The PDK used here is IHP SG13G2 with a modified .lib file: the timing, capacitance and power values were changed, while the .lef, .gds and wire RC files are unchanged. All results below are for the modified .lib, and differ from what the original PDK gives.

### config.mk
export PLATFORM = ihp-sg13g2
export DESIGN_NAME = my_bin2bcd
export DESIGN_NICKNAME = d
export VERILOG_FILES = /design/src/rtl/my_bin2bcd_pkg.sv /design/src/rtl/my_bcd_adj3.sv /design/src/rtl/my_bin2bcd.sv
export SDC_FILE = /design/constraint.sdc
export NUM_CORES = 1
export LEC_CHECK = 0
export ABC_CLOCK_PERIOD_IN_PS = 1300
export BUFFER_PORTS_ARGS = -buffer_cell sg13g2_buf_1
export CAP_MARGIN = 40
export CORE_UTILIZATION = 40
export CTS_CLUSTER_SIZE = 6
export DETAILED_ROUTE_END_ITERATION = 12
export LIB_FILES = /design/modified/sg13g2_stdcell_typ_1p20V_25C.lib
export PLACE_DENSITY = 0.62
export SLEW_MARGIN = 20
export SYNTH_ARGS = -nofsm -noshare
export SYNTH_HDL_FRONTEND = slang
export SYNTH_SLANG_ARGS = --single-unit
### constraint.sdc
create_clock -name clk -period 1.3 [get_ports clk]
set_input_delay 0.26 -clock clk [delete_from_list [all_inputs] [get_ports clk]]
set_output_delay 0.26 -clock clk [all_outputs]
set_load 0.01 [all_outputs]
### src/rtl/my_bin2bcd_pkg.sv
// my_bin2bcd_pkg
//   Shared constants and helpers for the binary-to-BCD converter.
//   - BCD_W       : bits per BCD digit (4)
//   - ADJ_THRESH  : digit value at or above which +3 is applied before a shift (5)
//   - MAX_DIGITS  : widest digit count the all-nines generator supports
//   - all_nines() : packed pattern with the low n digits set to 9, used as the
//                   saturated result when a conversion overflows
//   - state_t     : converter FSM states
package my_bin2bcd_pkg;

   localparam int unsigned BCD_W      = 4;
   localparam int unsigned ADJ_THRESH = 5;
   localparam int unsigned MAX_DIGITS = 32;

   typedef enum logic {
      ST_IDLE,
      ST_CONV
   } state_t;

   function automatic logic [MAX_DIGITS*BCD_W-1:0] all_nines(input int unsigned n);
      logic [MAX_DIGITS*BCD_W-1:0] r;
      r = '0;
      for (int unsigned i = 0; i < MAX_DIGITS; i++) begin
         if (i < n) begin
            r[i*BCD_W +: BCD_W] = 4'h9;
         end
      end
      return r;
   endfunction

endpackage

### src/rtl/my_bcd_adj3.sv
// my_bcd_adj3
//   Combinational double-dabble digit correction: a digit of 5 or more gets +3
//   so that the following left shift carries correctly into the next digit.
//   Ports:
//     digit : in,  one BCD digit from the scratch register
//     adj   : out, corrected digit (4-bit wrap, no carry out)
module my_bcd_adj3
   import my_bin2bcd_pkg::*;
(
   input  logic [BCD_W-1:0] digit,
   output logic [BCD_W-1:0] adj
);

   assign adj = (digit >= BCD_W'(ADJ_THRESH)) ? digit + BCD_W'(3) : digit;

endmodule

### src/rtl/my_bin2bcd.sv
// my_bin2bcd
//   Sequential binary-to-BCD converter (shift-and-add-3, one bit per clock).
//   A conversion takes W shift edges after the accepting edge; the result is
//   held on bcd until the next done pulse. Values >= 10^N saturate to all nines
//   with ovf set.
//   Parameters:
//     W : binary input width (1..32)
//     N : number of BCD digits, digit 0 in bcd[3:0]
//   Ports:
//     clk      : rising-edge clock
//     rst      : asynchronous active-high reset
//     start    : request a conversion (sampled only while idle)
//     bin      : value to convert, captured on the accepting edge
//     busy     : conversion in progress
//     done     : one-cycle pulse when bcd/ovf/digit_en have just updated
//     bcd      : packed BCD result
//     ovf      : last result overflowed
//     digit_en : per-digit display enable
//   Build option:
//     MY_BIN2BCD_LZB_EN : when defined, digit_en blanks leading zero digits
//                         (digit 0 always enabled); otherwise digit_en is all ones.
module my_bin2bcd
   import my_bin2bcd_pkg::*;
#(
   parameter int unsigned W = 14,
   parameter int unsigned N = 4
) (
   input  logic             clk,
   input  logic             rst,
   input  logic             start,
   input  logic [W-1:0]     bin,
   output logic             busy,
   output logic             done,
   output logic [N*4-1:0]   bcd,
   output logic             ovf,
   output logic [N-1:0]     digit_en
);

   localparam int unsigned CNT_W = $clog2(W + 1);
   localparam int unsigned BCD_BITS = N * BCD_W;
   localparam logic [MAX_DIGITS*BCD_W-1:0] NINES_FULL = all_nines(N);
   localparam logic [BCD_BITS-1:0] NINES = NINES_FULL[BCD_BITS-1:0];

   state_t              state_q, state_d;
   logic [CNT_W-1:0]    cnt_q;
   logic [BCD_BITS-1:0] scr_q;
   logic [W-1:0]        shf_q;
   logic                sticky_q;

   logic                accept, last;
   logic [BCD_BITS-1:0] adj_all;
   logic [BCD_BITS-1:0] scr_nxt;
   logic [W-1:0]        shf_nxt;
   logic                out_bit;
   logic                sticky_nxt;
   logic [BCD_BITS-1:0] res_nxt;

   for (genvar g = 0; g < N; g++) begin : g_adj
      my_bcd_adj3 u_adj (
         .digit (scr_q[g*BCD_W +: BCD_W]),
         .adj   (adj_all[g*BCD_W +: BCD_W])
      );
   end

   // Add-3 first, then shift the combined {scratch, shift} register; the bit
   // leaving the top digit would belong to digit N, i.e. the value is >= 10^N.
   assign {out_bit, scr_nxt, shf_nxt} = {adj_all, shf_q, 1'b0};
   assign sticky_nxt = sticky_q | out_bit;
   assign res_nxt    = sticky_nxt ? NINES : scr_nxt;

   always_comb begin
      state_d = state_q;
      accept  = 1'b0;
      last    = 1'b0;
      case (state_q)
         ST_IDLE: begin
            if (start) begin
               accept  = 1'b1;
               state_d = ST_CONV;
            end
         end
         ST_CONV: begin
            if (cnt_q == CNT_W'(1)) begin
               last    = 1'b1;
               state_d = ST_IDLE;
            end
         end
         default: state_d = ST_IDLE;
      endcase
   end

   assign busy = (state_q == ST_CONV);

   always_ff @(posedge clk or posedge rst) begin
      if (rst) begin
         state_q <= ST_IDLE;
      end else begin
         state_q <= state_d;
      end
   end

   always_ff @(posedge clk or posedge rst) begin
      if (rst) begin
         cnt_q    <= '0;
         scr_q    <= '0;
         shf_q    <= '0;
         sticky_q <= 1'b0;
         done     <= 1'b0;
         bcd      <= '0;
         ovf      <= 1'b0;
      end else begin
         done <= last;
         if (accept) begin
            cnt_q    <= CNT_W'(W);
            scr_q    <= '0;
            shf_q    <= bin;
            sticky_q <= 1'b0;
         end else if (busy) begin
            cnt_q    <= cnt_q - CNT_W'(1);
            scr_q    <= scr_nxt;
            shf_q    <= shf_nxt;
            sticky_q <= sticky_nxt;
         end
         if (last) begin
            bcd <= res_nxt;
            ovf <= sticky_nxt;
         end
      end
   end

`ifdef MY_BIN2BCD_LZB_EN
   localparam logic [N-1:0] DEN_RST = N'(1);

   logic [N-1:0] den_nxt;

   // Walk from the top digit down: once a nonzero digit is seen, it and every
   // lower digit are shown.
   always_comb begin
      logic seen;
      seen    = 1'b0;
      den_nxt = '0;
      for (int unsigned k = N; k > 0; k--) begin
         if (res_nxt[(k-1)*BCD_W +: BCD_W] != '0) begin
            seen = 1'b1;
         end
         den_nxt[k-1] = seen;
      end
      den_nxt[0] = 1'b1;
   end

   always_ff @(posedge clk or posedge rst) begin
      if (rst) begin
         digit_en <= DEN_RST;
      end else if (last) begin
         digit_en <= den_nxt;
      end
   end
`else
   assign digit_en = '1;
`endif

endmodule

### ihp-sg13g2_excerpts/config.mk
# From ihp-sg13g2/config.mk (excerpt)
# A value set with ?= is a default, which the design's own settings replace.
export DONT_USE_CELLS += \
sg13g2_lgcp_1 \
sg13g2_sighold \
sg13g2_slgcp_1 \
sg13g2_dfrbp_2
export CORE_MARGIN ?= 17.5
export PLACE_DENSITY ?= 0.65
export MIN_ROUTING_LAYER    ?= Metal2
export MAX_ROUTING_LAYER    ?= Metal5
### ihp-sg13g2_excerpts/tech.lef
# From ihp-sg13g2/lef/sg13g2_tech.lef (excerpt)
LAYER Metal1
  TYPE ROUTING ;
  DIRECTION HORIZONTAL ;
  PITCH 0.42 ;
  WIDTH 0.16 ;
END Metal1
LAYER Metal2
  TYPE ROUTING ;
  DIRECTION VERTICAL ;
  PITCH 0.48 ;
  WIDTH 0.20 ;
END Metal2
LAYER Metal3
  TYPE ROUTING ;
  DIRECTION HORIZONTAL ;
  PITCH 0.42 ;
  WIDTH 0.20 ;
END Metal3
LAYER Metal4
  TYPE ROUTING ;
  DIRECTION VERTICAL ;
  PITCH 0.48 ;
  WIDTH 0.20 ;
END Metal4
LAYER Metal5
  TYPE ROUTING ;
  DIRECTION HORIZONTAL ;
  PITCH 0.42 ;
  WIDTH 0.20 ;
END Metal5
# From ihp-sg13g2/lef/sg13g2_stdcell.lef (excerpt)
SITE CoreSite
  CLASS CORE ;
  SIZE 0.48 BY 3.78 ;
END CoreSite
### ihp-sg13g2_excerpts/setRC.tcl
# From ihp-sg13g2/setRC.tcl (excerpt)
# Resistance in kohm and capacitance in pF, per um of wire. Final timing uses extracted values instead.
set_layer_rc -layer Metal2 -resistance 2.53519E-03 -capacitance 1.69121E-04
set_layer_rc -layer Metal3 -resistance 1.54329E-03 -capacitance 1.82832E-04
set_layer_rc -layer Metal4 -resistance 6.31424E-04 -capacitance 1.66454E-04
set_layer_rc -layer Metal5 -resistance 6.84051E-04 -capacitance 8.57431E-05
set_wire_rc -signal -resistance 2.07259E-03 -capacitance 1.73072E-04
set_wire_rc -clock -resistance 2.48603E-03 -capacitance 1.44812E-04
### ihp-sg13g2_excerpts/modified/cells.lib
/* modified .lib: these are not the original PDK's values */
/* An excerpt, not the whole library; the values are the modified ones that the flow read. It holds,
   for a selection of cell families, the type with the most total area after synthesis of run 1.
   Some cells of the worst setup path after layout of run 1 are included. Some of that path's arcs
   have their delay table, with only the index points near the path's slews and loads. Where several
   tables fit an arc's edges, the slowest sets its delay; tables that set no delay on this path are
   left out. The other tables are samples, cut to their first index points. Everything else is left
   out. */
/* /design/modified/sg13g2_stdcell_typ_1p20V_25C.lib (modified) */
library (sg13g2_stdcell_typ_1p20V_25C) {
  delay_model : table_lookup;
  capacitive_load_unit (1,pf);
  leakage_power_unit : "1pW";
  time_unit : "1ns";
  voltage_unit : "1V";
  nom_voltage : 1.2;
  power_lut_template (POWER_7x7ds1) {
    variable_1 : input_transition_time;
    variable_2 : total_output_net_capacitance;
  }
  lu_table_template (TIMING_DELAY_7x7ds1) {
    variable_1 : input_net_transition;
    variable_2 : total_output_net_capacitance;
  }
  power_lut_template (passive_POWER_7x1ds1) {
    variable_1 : input_transition_time;
  }
  cell (sg13g2_a21oi_1) {
    area : 9.072;
    cell_leakage_power : 73.2653;
    pin (Y) {
      direction : "output";
      function : "!((A1*A2)+B1)";
      timing () {
        related_pin : "A1";
        timing_sense : negative_unate;
        timing_type : combinational;
        cell_rise (TIMING_DELAY_7x7ds1) {
          index_1 ("0.0186, 0.0966");
          index_2 ("0.001, 0.0234");
          values ( \
            "0.0417501, 0.159046", \
            "0.0646565, 0.187934" \
          );
        }
      }
    }
    pin (A1) {
      direction : "input";
      capacitance : 0.0020796;
    }
    pin (A2) {
      direction : "input";
      capacitance : 0.00210415;
    }
    pin (B1) {
      direction : "input";
      capacitance : 0.00198602;
    }
  }
  cell (sg13g2_and2_1) {
    area : 9.072;
    cell_leakage_power : 104.584;
    pin (X) {
      direction : "output";
      function : "(A*B)";
      timing () {
        related_pin : "A";
        timing_sense : positive_unate;
        timing_type : combinational;
        cell_rise (TIMING_DELAY_7x7ds1) {
          index_1 ("0.0186, 0.0966");
          index_2 ("0.001, 0.0234, 0.039");
          values ( \
            "0.0669605, 0.136433, 0.180573", \
            "0.0994721, 0.169927, 0.213991" \
          );
        }
      }
    }
    pin (A) {
      direction : "input";
      capacitance : 0.00183064;
    }
    pin (B) {
      direction : "input";
      capacitance : 0.00182601;
    }
  }
  cell (sg13g2_buf_1) {
    area : 7.2576;
    cell_leakage_power : 104.801;
    pin (X) {
      direction : "output";
      function : "A";
      timing () {
        related_pin : "A";
        timing_sense : positive_unate;
        timing_type : combinational;
        cell_fall (TIMING_DELAY_7x7ds1) {
          index_1 ("0.0186, 0.0966, 0.174");
          index_2 ("0.0234, 0.039");
          values ( \
            "0.0884706, 0.117075", \
            "0.116552, 0.14521", \
            "0.13404, 0.162788" \
          );
        }
      }
    }
    pin (A) {
      direction : "input";
      capacitance : 0.00235393;
    }
  }
  cell (sg13g2_dfrbpq_1) {
    area : 48.9888;
    cell_leakage_power : 541.147;
    pin (Q) {
      direction : "output";
      function : "IQ";
      timing () {
        related_pin : "CLK";
        timing_sense : non_unate;
        timing_type : rising_edge;
        cell_rise (TIMING_DELAY_7x7ds1) {
          index_1 ("0.0186, 0.0966, 0.174");
          index_2 ("0.0234, 0.039");
          values ( \
            "0.259221, 0.3099", \
            "0.303851, 0.354667", \
            "0.333742, 0.384545" \
          );
        }
      }
    }
    pin (CLK) {
      direction : "input";
      capacitance : 0.00191108;
      internal_power () {
        rise_power (passive_POWER_7x1ds1) {
          index_1 ("0.0186, 0.0966");
          values ( \
            "0.0131457, 0.012686" \
          );
        }
      }
    }
    pin (D) {
      direction : "input";
      capacitance : 0.000979538;
    }
    pin (RESET_B) {
      direction : "input";
      capacitance : 0.0035098;
    }
    ff (IQ,IQN) {
      clear : "RESET_B'";
      clocked_on : "CLK";
      next_state : "D";
    }
  }
  cell (sg13g2_inv_1) {
    area : 5.4432;
    cell_leakage_power : 61.1131;
    pin (Y) {
      direction : "output";
      function : "!(A)";
      timing () {
        related_pin : "A";
        timing_sense : negative_unate;
        timing_type : combinational;
        cell_rise (TIMING_DELAY_7x7ds1) {
          index_1 ("0.0186, 0.0966");
          index_2 ("0.001, 0.0234, 0.039");
          values ( \
            "0.0224155, 0.0925376, 0.139669", \
            "0.0434184, 0.138843, 0.187853" \
          );
        }
      }
    }
    pin (A) {
      direction : "input";
      capacitance : 0.00192119;
    }
  }
  cell (sg13g2_mux2_2) {
    area : 19.9584;
    cell_leakage_power : 275.27;
    pin (X) {
      direction : "output";
      function : "(!S*A0)+(S*A1)";
      timing () {
        related_pin : "A0";
        timing_sense : positive_unate;
        timing_type : combinational;
        cell_rise (TIMING_DELAY_7x7ds1) {
          index_1 ("0.0186, 0.0966");
          index_2 ("0.001, 0.0468, 0.078");
          values ( \
            "0.0783099, 0.145953, 0.184417", \
            "0.111089, 0.179122, 0.217523" \
          );
        }
      }
    }
    pin (A0) {
      direction : "input";
      capacitance : 0.0027998;
    }
    pin (A1) {
      direction : "input";
      capacitance : 0.00290402;
    }
    pin (S) {
      direction : "input";
      capacitance : 0.0050926;
    }
  }
  cell (sg13g2_nand2_1) {
    area : 7.2576;
    cell_leakage_power : 73.9335;
    pin (Y) {
      direction : "output";
      function : "!(A*B)";
      internal_power () {
        related_pin : "B";
        rise_power (POWER_7x7ds1) {
          index_1 ("0.0186, 0.0966, 0.174");
          index_2 ("0.001, 0.0234, 0.039");
          values ( \
            "0.00172634, 0.00185691, 0.00183506", \
            "0.00159133, 0.00173643, 0.00174103", \
            "0.00169429, 0.00168186, 0.0017147" \
          );
        }
      }
    }
    pin (A) {
      direction : "input";
      capacitance : 0.00236646;
    }
    pin (B) {
      direction : "input";
      capacitance : 0.00244206;
    }
  }
  cell (sg13g2_nand3b_1) {
    area : 12.7008;
    pin (Y) {
      direction : "output";
      function : "!(!A_N*B*C)";
      timing () {
        related_pin : "A_N";
        timing_sense : positive_unate;
        timing_type : combinational;
        cell_fall (TIMING_DELAY_7x7ds1) {
          index_1 ("0.0186, 0.0966");
          index_2 ("0.001, 0.0234");
          values ( \
            "0.0784325, 0.220479", \
            "0.11094, 0.253006" \
          );
        }
      }
    }
    pin (A_N) {
      direction : "input";
      capacitance : 0.0018225;
    }
    pin (B) {
      direction : "input";
      capacitance : 0.00243793;
    }
    pin (C) {
      direction : "input";
      capacitance : 0.00245167;
    }
  }
  cell (sg13g2_nor3_1) {
    area : 9.072;
    cell_leakage_power : 73.2148;
    pin (Y) {
      direction : "output";
      function : "!(A+B+C)";
      timing () {
        related_pin : "A";
        timing_sense : negative_unate;
        timing_type : combinational;
        cell_rise (TIMING_DELAY_7x7ds1) {
          index_1 ("0.0186, 0.0966, 0.174");
          index_2 ("0.001, 0.0234, 0.039");
          values ( \
            "0.0798373, 0.286626, 0.428628", \
            "0.106434, 0.315103, 0.45755", \
            "0.122586, 0.33767, 0.48034" \
          );
        }
      }
    }
    pin (A) {
      direction : "input";
      capacitance : 0.00219802;
    }
    pin (B) {
      direction : "input";
      capacitance : 0.00220625;
    }
    pin (C) {
      direction : "input";
      capacitance : 0.00211609;
    }
  }
  cell (sg13g2_o21ai_1) {
    area : 9.072;
    cell_leakage_power : 81.0496;
    pin (Y) {
      direction : "output";
      function : "!((A1+A2)*B1)";
      timing () {
        related_pin : "A1";
        timing_sense : negative_unate;
        timing_type : combinational;
        cell_fall (TIMING_DELAY_7x7ds1) {
          index_1 ("0.0966, 0.174");
          index_2 ("0.001, 0.0234, 0.039");
          values ( \
            "0.0644267, 0.155368, 0.212727", \
            "0.0790997, 0.181542, 0.241167" \
          );
        }
      }
      internal_power () {
        related_pin : "B1";
        rise_power (POWER_7x7ds1) {
          index_1 ("0.0186, 0.0966, 0.174");
          index_2 ("0.001, 0.0234, 0.039");
          values ( \
            "0.00138091, 0.00179967, 0.00179346", \
            "0.00125586, 0.00160722, 0.00163899", \
            "0.00137676, 0.00148926, 0.00160045" \
          );
        }
      }
    }
    pin (A1) {
      direction : "input";
      capacitance : 0.0032704;
    }
    pin (A2) {
      direction : "input";
      capacitance : 0.00324038;
    }
    pin (B1) {
      direction : "input";
      capacitance : 0.00311334;
    }
  }
  cell (sg13g2_or2_2) {
    area : 10.8864;
    cell_leakage_power : 99.1902;
    pin (X) {
      direction : "output";
      function : "(A+B)";
      timing () {
        related_pin : "A";
        timing_sense : positive_unate;
        timing_type : combinational;
        cell_rise (TIMING_DELAY_7x7ds1) {
          index_1 ("0.0186, 0.0966");
          index_2 ("0.001, 0.0468, 0.078");
          values ( \
            "0.0552592, 0.114695, 0.150928", \
            "0.0897413, 0.149815, 0.186034" \
          );
        }
      }
    }
    pin (A) {
      direction : "input";
      capacitance : 0.00228416;
    }
    pin (B) {
      direction : "input";
      capacitance : 0.00212378;
    }
  }
  cell (sg13g2_tiehi) {
    area : 7.2576;
    cell_leakage_power : 44.7109;
    pin (L_HI) {
      direction : "output";
      function : "1";
    }
  }
  cell (sg13g2_xnor2_1) {
    area : 14.5152;
    cell_leakage_power : 165.552;
    pin (Y) {
      direction : "output";
      function : "!(A^B)";
      timing () {
        related_pin : "B";
        timing_sense : positive_unate;
        timing_type : combinational;
        when : "A";
        cell_fall (TIMING_DELAY_7x7ds1) {
          index_1 ("0.0186, 0.0966");
          index_2 ("0.001, 0.0234, 0.039");
          values ( \
            "0.0647459, 0.146871, 0.204131", \
            "0.0935622, 0.177859, 0.235317" \
          );
        }
      }
    }
    pin (A) {
      direction : "input";
      capacitance : 0.00562179;
    }
    pin (B) {
      direction : "input";
      capacitance : 0.00508831;
    }
  }
}
# results with the modified .lib
# --- The excerpt's cells in the synthesized netlist of run 1 ---
synth_cells_by_type:
  columns: ["cell", "count", "area_um2"]
  rows:
  - ["dfrbpq_1", 54, 2645.4]
  - ["o21ai_1", 52, 471.7]
  - ["nand2_1", 31, 225.0]
  - ["and2_1", 17, 154.2]
  - ["a21oi_1", 16, 145.2]
  - ["nor3_1", 16, 145.2]
  - ["inv_1", 18, 98.0]
  - ["buf_1", 11, 79.8]
  - ["xnor2_1", 4, 58.1]
  - ["mux2_2", 2, 39.9]
  - ["nand3b_1", 1, 12.7]
  - ["or2_2", 1, 10.9]
  - ["tiehi", 1, 7.3]
  - ["types not in the excerpt (15)", 66, 696.2]
  - ["total", 290, 4789.5]

# --- Slew, load and delay along the final worst setup path of run 1 ---
# With extracted wires. A load is pins plus wire; the timer also models wire resistance, so a delay can differ from the table's value at that load.
layout_path_start:
  path_type: "reg2reg"
  launch_clock_arrival_ns: 0.1874
layout_path_arcs:
  columns: ["cell", "arc", "edges", "input_wire_delay_ns", "input_transition_ns", "fanout", "output_load_pF", "cell_delay_ns"]
  rows:
  - ["dfrbpq_1", "CLK -> Q", "rise -> rise", 0.0000, 0.0412, 8, 0.0309, 0.2963]
  - ["o21ai_1", "A1 -> Y", "rise -> fall", 0.0002, 0.1530, 2, 0.0099, 0.1145]
  - ["xnor2_1", "B -> Y", "fall -> fall", 0.0001, 0.0769, 2, 0.0083, 0.1136]
  - ["nand3b_1", "A_N -> Y", "fall -> fall", 0.0000, 0.0695, 1, 0.0079, 0.1432]
  - ["buf_1", "A -> X", "fall -> fall", 0.0001, 0.0938, 6, 0.0344, 0.1353]
  - ["o21ai_1", "A2 -> Y", "fall -> rise", 0.0008, 0.0922, 1, 0.0027, 0.0869]
layout_path_end:
  arrival_time_ns: 1.0785
  t_required_ns: 1.3343
  path_slack_ns: 0.2558

# results with the modified .lib
==> metrics.txt, run 1 <==
status finished clean; peak supply drop 21160 uV; syn avg cell area 16.52 um^2; Slew headroom 0.9104; Commonest cells post-synth dfrbpq_1 (54), o21ai_1 (52), nand2_1 (31); RSZ-0062 raised after global routing false; Seq/Total Area, Yosys 0.5523; Slowest cell on crit path dfrbpq_1; TritonCTS clock tree done; CTS clk-pin slew, worst paths 40 ps; Distinct cells, synth 28; worst setup margin 255.8 ps; Simple-Gate Fraction of Synth Area 0.1754; Pleak 323.2 nW; fillcell total 710; Worst setup SP type flip-flop; total detailed-routing wirelength 8014 um; overall power 0.006359 W; nets 374; post-synthesis cell area 0.004790 mm^2; Yosys top cell area share 0.5523; clock sinks 54; number of setup buffers added after CTS 0; wl on Metal2 3979 um; worst slew pin tran 224.8 ps; # Max-Cap Violations 0; Synth Flop Type dfrbpq_1; first-pass GRT wire length 13040 um; Max Buffers Root-to-Sink 2; buffer and inverter count on the worst path 1; critical path data arrival time 1080 ps; pre-CTS setup slack 254.6 ps; fmax 957.7 MHz; delay-heaviest family, CP flip-flops; Final Setup Violations 0; worst reg-to-reg setup slack 260 ps; Port Buf Inserts 35; CP endpoint kind flip-flop; dominant cell type by area after synthesis dfrbpq_1; share of layout cells above drive strength 1 0.06162; die area 0.02086 mm^2; Hold Fails Final Rpt 0; max-fanout violation count 0; Final Max Tran Viols 0; most numerous cell in the Yosys netlist dfrbpq_1; Overflow after GRT 0; WHS 228.1 ps; num ports 40; compound-gate portion of the synthesized area 0.1874; pwr/cell area 1197 mW/mm^2; drt wl/cell 22.45 um; antenna violations before repair 0; vias in the first global route 2188; post-synthesis mux area share 0.008334; Final ANT Viol Nets 0; # hold bufs at CTS 0; Final Instance Area 0.005313 mm^2; Via Count 2156; tap cells 0; area of the multi-input gates 0.001836 mm^2; drt first pass iters 4; Yosys reg bits 54; skew final 8.478 ps; min-delay worst type in -> reg; RePlAce Congestion 0.4926; DIE WIDTH 144.4 um; min Tclk post-route 1044 ps; kind of critical path reg -> reg; Detailed Route Iter0 Violations 111; setup TNS 0 ps; DRC 0; Layout area overhead 10.91%; starting density of the core 0.4154; cts repair resizes 0; ant diodes 0; vias per inst 6.039; Metal4 Wirelength 184 um; Mapped Cells 290; Sequential Area 0.002645 mm^2; CTS HTree Levels 3; largest family of logic cells by synthesized area compound AO/OA/AOI/OAI gates; die height 144.4 um; num rows 28; Area contributors post-synth dfrbpq_1 (55%), o21ai_1 (9.8%), nand2_1 (4.7%); CTS root buffer buf_4; yosys warns 1; hpwl dp 6094 um; Core Area 0.01153 mm^2; Worst path max stage delay 300 ps; later-pin clock latency in the skew report 190 ps; crit path max fanout 8; largest net degree at the start of global routing 9; Metal3 wire len 3846 um; period utilization 0.8032; All-Layer GR Usage 0.05394; CP Cell Sequence o21ai_1 -> xnor2_1 -> nand3b_1 -> buf_1 -> o21ai_1; post-synthesis xor/xnor area fraction 0.01212; TritonCTS buffer count 9; Critical Path Most Common Cell o21ai_1; WP data required 1330 ps; Post-Place Cell Area 0.005171 mm^2
logic make-up (layout without fill, tap and decap cells):
logic type	after synthesis	in the layout
XOR/XNOR	4	4
other	1	4
multiplexers	2	2
AO/OA/AOI/OAI	92	92
buffers and inverters	39	103
AND/OR/NAND/NOR	98	98
flip-flops	54	54
registers in the layout, indices dropped and copies added, names as in the netlist:
name      cells
bcd          16
busy          1
cnt_q         4
done          1
ovf           1
scr_q        16
shf_q        14
sticky_q      1
worst register-to-register path, stage delays in order, from the launching register on:
cell and delay (ps):
dfrbpq_1 300, o21ai_1 110, xnor2_1 110, nand3b_1 140, buf_1 140, o21ai_1 90
where the power goes:
group / switching, W / internal [W]
Combinational: 0.000860 / 0.000769
Clock: 0.000290 / 0.000349
Sequential: 0.000292 / 0.00380
through the flow:
stage,utilization,cells
final,0.4607,357
after global routing,0.4607,357
after CTS,0.4607,357
after detailed placement,0.4484,346
after global placement,0.4484,346
after floorplan,-,293
final cells by class:
cell class              count  share of cell area
tie cells                   4            0.005464
flip-flops and latches     54              0.4980
clock inverters             2            0.002049
multi-input cells         196              0.3456
repair buffers             72              0.1031
clock buffers               9             0.02459
inverters                  20             0.02117
layer usage:
metal,track usage,share of wire,vias to the layer above
Metal2,0.1269,0.50,954
Metal4,0,0.023,2
Metal1,-,-,1160
Metal3,0.09274,0.48,40
Metal5,0,0.00037,-
cells in the final DEF (no fill, tap or decap):
| cell | synthesis | layout |
|---|---|---|
| nand2_1 | 31 | 31 |
| nor3_2 | 1 | 1 |
| o21ai_1 | 52 | 52 |
| buf_1 | 11 | 69 |
| nor2_1 | 13 | 13 |
| a21oi_1 | 16 | 16 |
| nor3_1 | 16 | 16 |
| mux2_2 | 2 | 2 |
| buf_2 | 3 | 1 |
| a22oi_1 | 13 | 13 |
| nand2_2 | 1 | 1 |
| and2_1 | 17 | 17 |
| dfrbpq_1 | 54 | 54 |
| nand3_1 | 11 | 11 |
| inv_2 | 2 | 2 |
| or2_2 | 1 | 1 |
| xnor2_1 | 4 | 4 |
| nor2_2 | 2 | 2 |
| nor2b_1 | 1 | 1 |
| nor4_2 | 1 | 1 |
| buf_4 | 4 | 10 |
| or2_1 | 1 | 1 |
| tiehi | 1 | 4 |
| a21o_1 | 11 | 11 |
| buf_8 | 1 | 1 |
| inv_1 | 18 | 20 |
| nand3b_1 | 1 | 1 |
| nand2b_1 | 1 | 1 |
worst paths after layout:
kind                            cells after the start  endpoint       from
worst max register to register                      5    bcd[5]  scr_q[12]
min in group asynchronous                           2  sticky_q        rst
worst max-delay path                                5    bcd[5]  scr_q[12]
worst min-delay path                                3  shf_q[0]     bin[0]
max in group asynchronous                           4    bcd[6]        rst
worst min register to register                      2  shf_q[7]   shf_q[6]
(Power assumes the default switching activity.)
==> run 2, diff against run 1 <==
ABC_CLOCK_PERIOD_IN_PS = 1000   (was 1300)
PLACE_DENSITY = 0.59   (was 0.62)
clock period = 1 ns   (was 1.3 ns; I/O delays follow)
# results with the modified .lib
==> metrics.txt, run 2 (synthesis results as in run 1) <==
hpwl dp 6148 um (+0.88%); Overflow after GRT 0 (unchanged); critical path data arrival time 990 ps (-90 ps); drt first pass iters 4 (unchanged); most common cell after layout, fill and taps aside buf_1; min-delay worst type in -> reg; ant diodes 0 (unchanged); commonest cells after routing, fill and taps aside buf_1 (70), dfrbpq_1 (53), o21ai_1 (52), nand2_1 (31), inv_1 (19); highest metal used Metal4; peak supply drop 14750 uV (-30%); CTS clk-pin slew, worst paths 40 ps (about the same); drt wl/cell 21.25 um (-5.3%); setup TNS 0 ps (unchanged); die height 144.4 um (unchanged); vias per inst 5.886 (-2.5%); overall power 0.008371 W (+32%); clock sinks 54 (unchanged); Layout area overhead 13.94%; skew final 5.872 ps (-2.606 ps); first-pass GRT wire length 12840 um (-1.5%); FF-to-FF path depth 7 (+2); vias in the first global route 2274 (+3.9%); die area 0.02086 mm^2 (unchanged); All-Layer GR Usage 0.05295 (-0.0009937); Via Count 2172 (+0.74%); tap cells 0 (unchanged); Final ANT Viol Nets 0 (unchanged); wl on Metal2 3906 um (-1.8%); Pleak 314.5 nW (-2.7%); WHS 161.8 ps (-66.38 ps); DRC 0 (unchanged); num rows 28 (unchanged); num ports 40 (unchanged); fmax 1074 MHz (+12%); Max Buffers Root-to-Sink 2 (unchanged); worst reg-to-reg setup slack 70 ps (-190 ps); Worst setup SP type flip-flop; share of layout cells above drive strength 1 0.09485 (+0.03323); Hold Fails Final Rpt 0 (unchanged); # Max-Cap Violations 0 (unchanged); DIE WIDTH 144.4 um (unchanged); RePlAce Congestion 0.4826 (-2.0%); period utilization 0.9309 (+0.1277); total detailed-routing wirelength 7841 um (-2.2%); Detailed Route Iter0 Violations 115 (+3.6%); CP endpoint kind flip-flop; later-pin clock latency in the skew report 180 ps (about the same); crit path max fanout 8 (unchanged); Core Area 0.01153 mm^2 (unchanged); Final Setup Violations 0 (unchanged); nets 386 (+3.2%); CTS HTree Levels 3 (unchanged); largest net degree at the start of global routing 9 (unchanged); WP data required 1060 ps (-270 ps); status finished clean; Final Max Tran Viols 0 (unchanged); biggest regs bcd: 16 flops, scr_q: 16 flops, shf_q: 14 flops; TritonCTS buffer count 9 (unchanged); hold path depth 3 (unchanged); CTS root buffer buf_4; starting density of the core 0.4154 (unchanged); RSZ-0062 raised after global routing false; # hold bufs at CTS 0 (unchanged); Metal3 wire len 3848 um (about the same); TritonCTS clock tree done; Metal4 Wirelength 86 um (-53%); worst slew pin tran 180.9 ps (-43.90 ps); Slew headroom 0.9279 (+0.01751); Port Buf Inserts 35 (unchanged); kind of critical path reg -> reg; pwr/cell area 1534 mW/mm^2 (+28%); max-fanout violation count 0 (unchanged); antenna violations before repair 0 (unchanged); min Tclk post-route 930.9 ps (-113.3 ps); utilization after layout 0.4733 (+0.01259)
## run 2: cell count changes in the layout (fill, tap and decap cells not counted), sizes merged
cell and change:
buf +12
## run 2: path summary, 6_finish.rpt
| kind | from | endpoint |
|---|---|---|
| worst max-delay path | cnt_q[1] | bcd[13] |
| worst min-delay path | bin[0] | shf_q[0] |
| worst max register to register | cnt_q[1] | bcd[13] |
| worst min register to register | ovf | ovf |
| max in group asynchronous | rst | bcd[7] |
| min in group asynchronous | rst | sticky_q |
## run 2: routing by layer
metal,GRT usage,up-vias
Metal5,0,-
Metal1,-,1187
Metal4,0,0
Metal3,0.09274,33
Metal2,0.1223,952
## run 2: layout make-up
class                   count  area [um^2]
multi-input cells         196         1836
fillers                   728         6075
clock buffers               9        130.6
clock inverters             2        10.89
inverters                  20        114.3
tie cells                   4        29.03
flip-flops and latches     54         2647
repair buffers             84        689.5
## run 2: power by group
part	switching [W]	total (W)	internal (W)
logic	0.00116	0.00228	0.00111
registers	0.000347	0.00527	0.00492
clock network	0.000370	0.000824	0.000453
## run 2: per-stage QoR
step | worst slack, ps | instances | area (um^2)
2_1_floorplan | 152.9 | 293 | 4814
3_3_place_gp | 87.82 | 355 | 5284
3_5_place_dp | 6.768 | 356 | 5291
4_1_cts | 3.499 | 367 | 5434
5_1_grt | 0.9008 | 369 | 5458
6_report | 69.12 | 369 | 5458
## run 2: worst max-delay path, cell delays in order (launching register included)
cell      delay [ps]
dfrbpq_2         230
nor3_2           100
nand2b_1          80
buf_4             80
buf_2             70
buf_4             60
buf_2             80
a21o_1           100
## run 2: what timing repair did
item                       CTS  global route
setup buffers                0             2
resized for setup            1             5
pin swaps                    0             2
setup endpoints to repair    5            12
